`src/rtl/tt_um_serial_addsub.sv`:
```
// Bit-serial add/subtract tile: operands load byte-wide, then ripple LSB-first
// through a single full-adder cell and carry flop, one bit per enabled clock.
module tt_um_serial_addsub #(
    parameter int WIDTH = 8
) (
    input  logic [7:0] ui_in,
    output logic [7:0] uo_out,
    input  logic [7:0] uio_in,
    output logic [7:0] uio_out,
    output logic [7:0] uio_oe,
    input  logic       ena,
    input  logic       clk,
    input  logic       rst_n
);

    typedef enum logic [1:0] {IDLE, RUN, DONE} state_t;

    state_t             state_q, state_d;
    logic [WIDTH-1:0]   op_a_q, op_a_d, op_b_q, op_b_d;
    logic [WIDTH-1:0]   sh_a_q, sh_a_d, sh_b_q, sh_b_d;
    logic [WIDTH-1:0]   acc_q, acc_d, result_q, result_d;
    logic [2:0]         cnt_q, cnt_d;
    logic               carry_q, carry_d, cout_q, cout_d, ovf_q, ovf_d;

    logic load_a, load_b, start, sub;
    logic sum_bit, carry_nx;

    assign load_a = uio_in[0];
    assign load_b = uio_in[1];
    assign start  = uio_in[2];
    assign sub    = uio_in[3];

    assign sum_bit  = sh_a_q[0] ^ sh_b_q[0] ^ carry_q;
    assign carry_nx = (sh_a_q[0] & sh_b_q[0]) | (sh_a_q[0] & carry_q) | (sh_b_q[0] & carry_q);

    always_comb begin
        state_d  = state_q;
        op_a_d   = op_a_q;
        op_b_d   = op_b_q;
        sh_a_d   = sh_a_q;
        sh_b_d   = sh_b_q;
        acc_d    = acc_q;
        result_d = result_q;
        cnt_d    = cnt_q;
        carry_d  = carry_q;
        cout_d   = cout_q;
        ovf_d    = ovf_q;
        if (state_q == RUN) begin
            sh_a_d  = sh_a_q >> 1;
            sh_b_d  = sh_b_q >> 1;
            carry_d = carry_nx;
            acc_d   = {sum_bit, acc_q[WIDTH-1:1]};
            cnt_d   = cnt_q + 3'd1;
            if (cnt_q == 3'(WIDTH-1)) begin
                // carry_q here is the carry into the MSB, carry_nx the carry out of it
                result_d = acc_d;
                cout_d   = carry_nx;
                ovf_d    = carry_q ^ carry_nx;
                state_d  = DONE;
            end
        end else begin
            if (load_a) op_a_d = ui_in[WIDTH-1:0];
            if (load_b) op_b_d = ui_in[WIDTH-1:0];
            if (start && !load_a && !load_b) begin
                sh_a_d  = op_a_q;
                sh_b_d  = sub ? ~op_b_q : op_b_q;
                carry_d = sub;
                cnt_d   = 3'd0;
                state_d = RUN;
            end
        end
    end

    always_ff @(posedge clk) begin
        if (!rst_n) begin
            state_q  <= IDLE;
            op_a_q   <= '0;
            op_b_q   <= '0;
            sh_a_q   <= '0;
            sh_b_q   <= '0;
            acc_q    <= '0;
            result_q <= '0;
            cnt_q    <= '0;
            carry_q  <= 1'b0;
            cout_q   <= 1'b0;
            ovf_q    <= 1'b0;
        end else if (ena) begin
            state_q  <= state_d;
            op_a_q   <= op_a_d;
            op_b_q   <= op_b_d;
            sh_a_q   <= sh_a_d;
            sh_b_q   <= sh_b_d;
            acc_q    <= acc_d;
            result_q <= result_d;
            cnt_q    <= cnt_d;
            carry_q  <= carry_d;
            cout_q   <= cout_d;
            ovf_q    <= ovf_d;
        end
    end

    assign uo_out  = 8'(result_q);
    assign uio_out = {ovf_q, cout_q, state_q == DONE, state_q == RUN, 4'b0000};
    assign uio_oe  = 8'hF0;

    logic unused_inputs;
    assign unused_inputs = &{1'b0, uio_in[7:4], ui_in};

endmodule
```
`config.mk`:
```
export PLATFORM = ihp-sg13g2
export DESIGN_NAME = tt_um_serial_addsub
export DESIGN_NICKNAME = d
export VERILOG_FILES = /design/src/rtl/tt_um_serial_addsub.sv
export SDC_FILE = /design/constraint.sdc
export NUM_CORES = 1
export LEC_CHECK = 0
export BUFFER_PORTS_ARGS = -buffer_cell sg13g2_buf_2
export CORE_MARGIN = 22
export CORE_UTILIZATION = 30
export DETAILED_ROUTE_END_ITERATION = 12
export GPL_TIMING_DRIVEN = 0
export SYNTH_ARGS = -nofsm -noshare
export SYNTH_HDL_FRONTEND = slang
export SYNTH_SLANG_ARGS = --single-unit
```
`constraint.sdc`:
```
create_clock -name clk -period 1 [get_ports clk]
set_input_delay 0 -clock clk [delete_from_list [all_inputs] [get_ports clk]]
set_output_delay 0 -clock clk [all_outputs]
set_load 0.05 [all_outputs]
```
# --- After elaboration in Yosys (flattened, before gate mapping) ---
# Index checks and enable logic that the tools add are counted.
word_totals:
  input_bits: 19
  register_bits: 56
  elab_cells: 49
  output_inout_bits: 24
op_classes:
  bitwise: 10
  eq_ne: 4
  n_reduce_logical: 11
  n_addsub: 1
  muxes: 12
op_table:
  columns: ["cell", "count"]
  rows:
  - ["8-bit two-way mux", 5]
  - ["3-bit AND reduction", 4]
  - ["8-bit inverter", 1]
  - ["2-bit two-way mux", 3]
  - ["3-bit two-way mux", 2]
  - ["2-bit AND reduction", 2]
  - ["3-bit by 1-bit adder with 3-bit output (second input constant)", 1]
  - ["1-bit AND", 3]
  - ["3-bit == test (second input constant)", 1]
  - ["1-bit bitwise XOR", 3]
  - ["2-bit by 1-bit == test with 1-bit output (second input constant)", 1]
  - ["2-bit == test (second input constant)", 1]
  - ["1-bit logical AND", 2]
  - ["1-bit logical NOT", 2]
  - ["1-bit two-way mux", 2]
  - ["2-bit by 1-bit != test with 1-bit output (second input constant)", 1]
  - ["1-bit bitwise OR", 2]
  - ["2-bit nonzero test", 1]
  - ["1-bit inverter", 1]

# --- Longest topological paths before layout ---
depth:
  word_depth: 5
  depth_mapped: 7
  ltp_nobuf: 5

# --- Worst setup path before layout ---
# OpenSTA, ideal clock, no wires.
synth_path:
  kind: "reg-to-reg"
  from: "register state_q[1]"
  to: "register state_q[0]"
  setup_slack_ps: 75
  n_path_buf: 2
  stages_incl_launch_ff: 8
  arrival_ps: 801
  synth_period_minus_slack_ps: 925
  setup_time_ps: 124
  t_required_ps: 876
  path_cell_list: "dfrbpq_1 > nand2b_2 > buf_8 > inv_8 > nand4_1 > buf_4 > a21oi_1 > nor2_1"
synth_via:
  elab_chain_len: 3
  elab_cells_between_ends: 5
  cone_classes: "eq/ne (2); mux (1); reduce/logical (2)"
synth_lines:
  columns: ["item", "line_no", "text"]
  rows:
  - ["start, declared", "18", "state_t state_q, state_d;"]
  - ["start signal, assigned", "88", "state_q <= state_d;"]
  - ["2-bit by 1-bit == test with 1-bit output *", "48", "if (state_q == RUN) begin"]
  - ["2-bit by 1-bit != test with 1-bit output (no source line) / 2-bit nonzero test (equally long branches)", null, null]
  - ["3-bit AND reduction (no source line)", null, null]
# Mark *: on every way between the ends. The rest lies on a longest branch, timed or not.
# A chain may end at the register's enable or synchronous reset.

# --- Worst setup path in the final report ---
layout_path:
  from: "register state_q[1]"
  to: "register result_q[4], in the netlist uo_out[4]"
layout_via:
  elab_chain_len: 2
layout_lines:
  columns: ["item", "line_no", "text"]
  rows:
  - ["2-bit by 1-bit == test with 1-bit output", "48", null]
  - ["3-bit AND reduction (no source line)", null, null]
  - ["end signal, assigned", "94", "result_q <= result_d;"]
  - ["end, declared", "21", "logic [WIDTH-1:0] acc_q, acc_d, result_q, result_d;"]
# Every way passes these cells.

==> metrics.cfg <==
[clocking]
clk_latency_ns = 0.23
cts_buffer_depth = 2
cts.clk_slew.worst_paths_ns = 0.05
cts_buffers = 9
clkSinkCount = 55
htree_num_levels = 3
root_buffer = buf_4
tritoncts = done

[worst_setup_path]
cp_data_required_time_ns = 1.11
path_max_fanout = 6
cp_data_arrival_time_ns = 1.13
cp-start-kind = register
r2r_slack_ns = -0.02
r2r_end = uo_out[4]$_SDFFE_PN0P_
reg2regPathDepth = 8
r2r-start = state_q[1]$_SDFFE_PN0P_
path_class = register to register
crit_path_end = uo_out[4]$_SDFFE_PN0P_
crit_start = state_q[1]$_SDFFE_PN0P_
end_kind = register

[sta]
setup_viol = 9
rsz0062_at_grt = true
setup_tns_ns = -0.06632
finalHoldViolCount = 0
fin_crit_sh = 1.019
finalMaxSlewViolations = 0
finalClockSkew_ns = 0.005013
fmax_mhz = 981.1
hold_ws_ns = 0.03006
drv_fanout = 0
worst_pin_slew_ns = 0.2434
post-route-min-period_ns = 1.019
setup_ws_ns = -0.01921
slew_headroom = 0.9029

[grt]
globalRouteOverflowTotal = 0
grt_max_degree = 9
antenna_found_initial = 0
grt_pass1_wl_um = 14610
grt_usage = 0.04294
grt_pass1_vias = 2188

[die]
rows = 34
tapCellCount = 0
die_x_um = 173.5
ioPinCount = 43
die_h_um = 173.5
core_area_um2 = 16590
die-area_um2 = 30100
start_util = 0.3031

[layout]
final_nets = 435
area_growth_pct = 31.89
multi_input_comb_area_um2 = 2128
n_fill_cell = 1032
fin_area_um2 = 6633
finalNonFillerCells = 415
register_area_um2 = 2698
num_antenna_cells = 0
drive_gt1_frac = 0.2361

[route]
vias = 2059
routed_wl_um = 9332
postRouteAntennaNets = 0
vias_per_cell = 4.961
wl_per_cell_um = 22.49
drcViolationCount = 0
drtIter0Drc = 84
drt_pass1_iterations = 4

[logic_synthesis]
synth-xor-area-share = 0.02886
synth-compound-area-share = 0.07972
synth_common_cells = 55 x dfrbpq_1, 41 x nand2_1, 36 x a21oi_1, 31 x mux2_1, 21 x buf_1
syn_area_per_cell_um2 = 17.84
yosysMostFrequentCell = dfrbpq_1
muxShareOfSynthArea = 0.1118
ys_seq_elements = 55
synth_comb_area_leader = simple AND/OR/NAND/NOR gates
yosys_warnings = 1
yosys.area.top_type = dfrbpq_1
synth.distinct_cells = 29
synthCells = 282
yosysSeqAreaShare = 0.5357
synth_area_leaders = dfrbpq_1 54%, mux2_1 11%, a21oi_1 6.5%
syn_area_um2 = 5030
yosys.area_share.simple = 0.1724
post-synth-top-area-fraction = 0.5357
ys.flop_type = dfrbpq_1

[placed_design]
placed_area_um2 = 5828
io_buffers = 24
dp_hpwl_um = 7242
gp_congestion = 0.4886
placed_cells = 386

[worst_hold_path]
hold_class = input port to register

[power]
power.density_nw_per_um2 = 641.1
irDropWorstVdd_mv = 5.449
p_leak_nw = 660.2

[run_status]
status = complete, but fails checks
violations = setup timing

[job]
drv_cap = 0

layout make-up:
| cell class | instances | share of cell area |
|---|---|---|
| flip-flops and latches | 55 | 0.4067 |
| multi-input cells | 187 | 0.3208 |
| repair buffers | 59 | 0.1195 |
| tie cells | 67 | 0.07330 |
| plain buffers | 33 | 0.05388 |
| clock buffers | 9 | 0.01969 |
| inverters | 4 | 0.005197 |
| clock inverters | 1 | 0.0008206 |
kinds of logic (layout without fill, tap and decap cells):
group,after synthesis,count (layout)
XOR/XNOR,10,10
buffers and inverters,38,106
multiplexers,31,31
other,2,67
flip-flops,55,55
AO/OA/AOI/OAI,43,43
AND/OR/NAND/NOR,103,103
layer usage:
layer | vias to the layer above | share of wire | track usage | wire [µm]
Metal1 | 1167 | - | - | -
Metal2 | 874 | 0.56 | 0.1083 | 5227
Metal3 | 18 | 0.43 | 0.06811 | 3999
Metal4 | 0 | 0.011 | 0 | 105
Metal5 | - | 0 | 0 | 0
worst max-delay path: stages, from the launching register on:
cell      delay (ns)
dfrbpq_2        0.20
nand2b_2        0.11
buf_8           0.09
inv_8           0.03
nand4_1         0.15
buf_4           0.14
buf_2           0.08
nand2_1         0.04
a21oi_1         0.06
metrics by stage:
| stage | total power [mW] | worst slack [ns] | util |
|---|---|---|---|
| after floorplan | 3.335 | 0.07528 | - |
| after global placement | 3.395 | -0.1083 | 0.3446 |
| after detailed placement | 3.414 | -0.3431 | 0.3512 |
| after CTS | 4.242 | -0.05598 | 0.3846 |
| after global routing | 4.394 | -0.07397 | 0.3997 |
| final | 4.252 | -0.01921 | 0.3997 |
worst min-delay path by stage:
stage / cells past startpoint / slack [ns] / startpoint / end
3_3_place_gp: 3 / 0.27 / ui_in[2] / op_a_q[2]$_SDFFE_PN0P_
3_5_place_dp: 3 / 0.24 / rst_n / carry_q$_SDFFE_PN0P_
2_1_floorplan: 3 / 0.16 / uio_in[0] / state_q[0]$_SDFFE_PN0P_
5_1_grt: 3 / 0.004 / ui_in[6] / op_b_q[6]$_SDFFE_PN0P_
6_report: 3 / 0.03 / ui_in[7] / op_a_q[7]$_SDFFE_PN0P_
4_1_cts: 3 / 0.02 / ui_in[6] / op_a_q[6]$_SDFFE_PN0P_
power by group:
| group | internal (mW) | switching, mW |
|---|---|---|
| Clock | 0.335 | 0.459 |
| Sequential | 3.02 | 0.0216 |
| Combinational | 0.204 | 0.209 |
cell usage in the layout (no fill, tap or decap), types with 2 or more instances in the layout:
master	synthesis	routed
nor2b_1	2	2
a21oi_1	36	24
buf_16	0	4
xnor2_1	2	2
inv_1	3	4
buf_1	21	37
tiehi	1	59
and2_1	17	17
mux2_1	31	31
xor2_1	8	8
o21ai_1	4	4
buf_8	2	13
nand2_1	41	25
nand2b_2	1	2
dlygate4sd3_1	0	3
nand2b_1	20	19
nor2_1	6	5
buf_4	2	14
dfrbpq_2	0	2
dfrbpq_1	55	53
nand3_1	10	10
buf_2	9	30
nand2_2	0	16
a21oi_2	0	12
tielo	1	8
flip-flops by register name (all words and copies together), names as in the netlist:
name     flops
op_a_q       8
op_b_q       8
sh_a_q       8
sh_b_q       8
uo_out       8
acc_q        7
cnt_q        3
state_q      2
carry_q      1
cout_q       1
ovf_q        1
timing repair:
| item | 4_1_cts | 5_1_grt |
|---|---|---|
| setup buffers | 14 | 4 |
| cloned | 0 | 0 |
| pin swaps | 15 | 17 |
| hold buffers | 2 | 1 |
| resized for setup | 45 | 40 |
| hold endpoints to repair | 2 | 3 |
| setup endpoints to repair | 52 | 51 |
(Power assumes the default switching activity.)
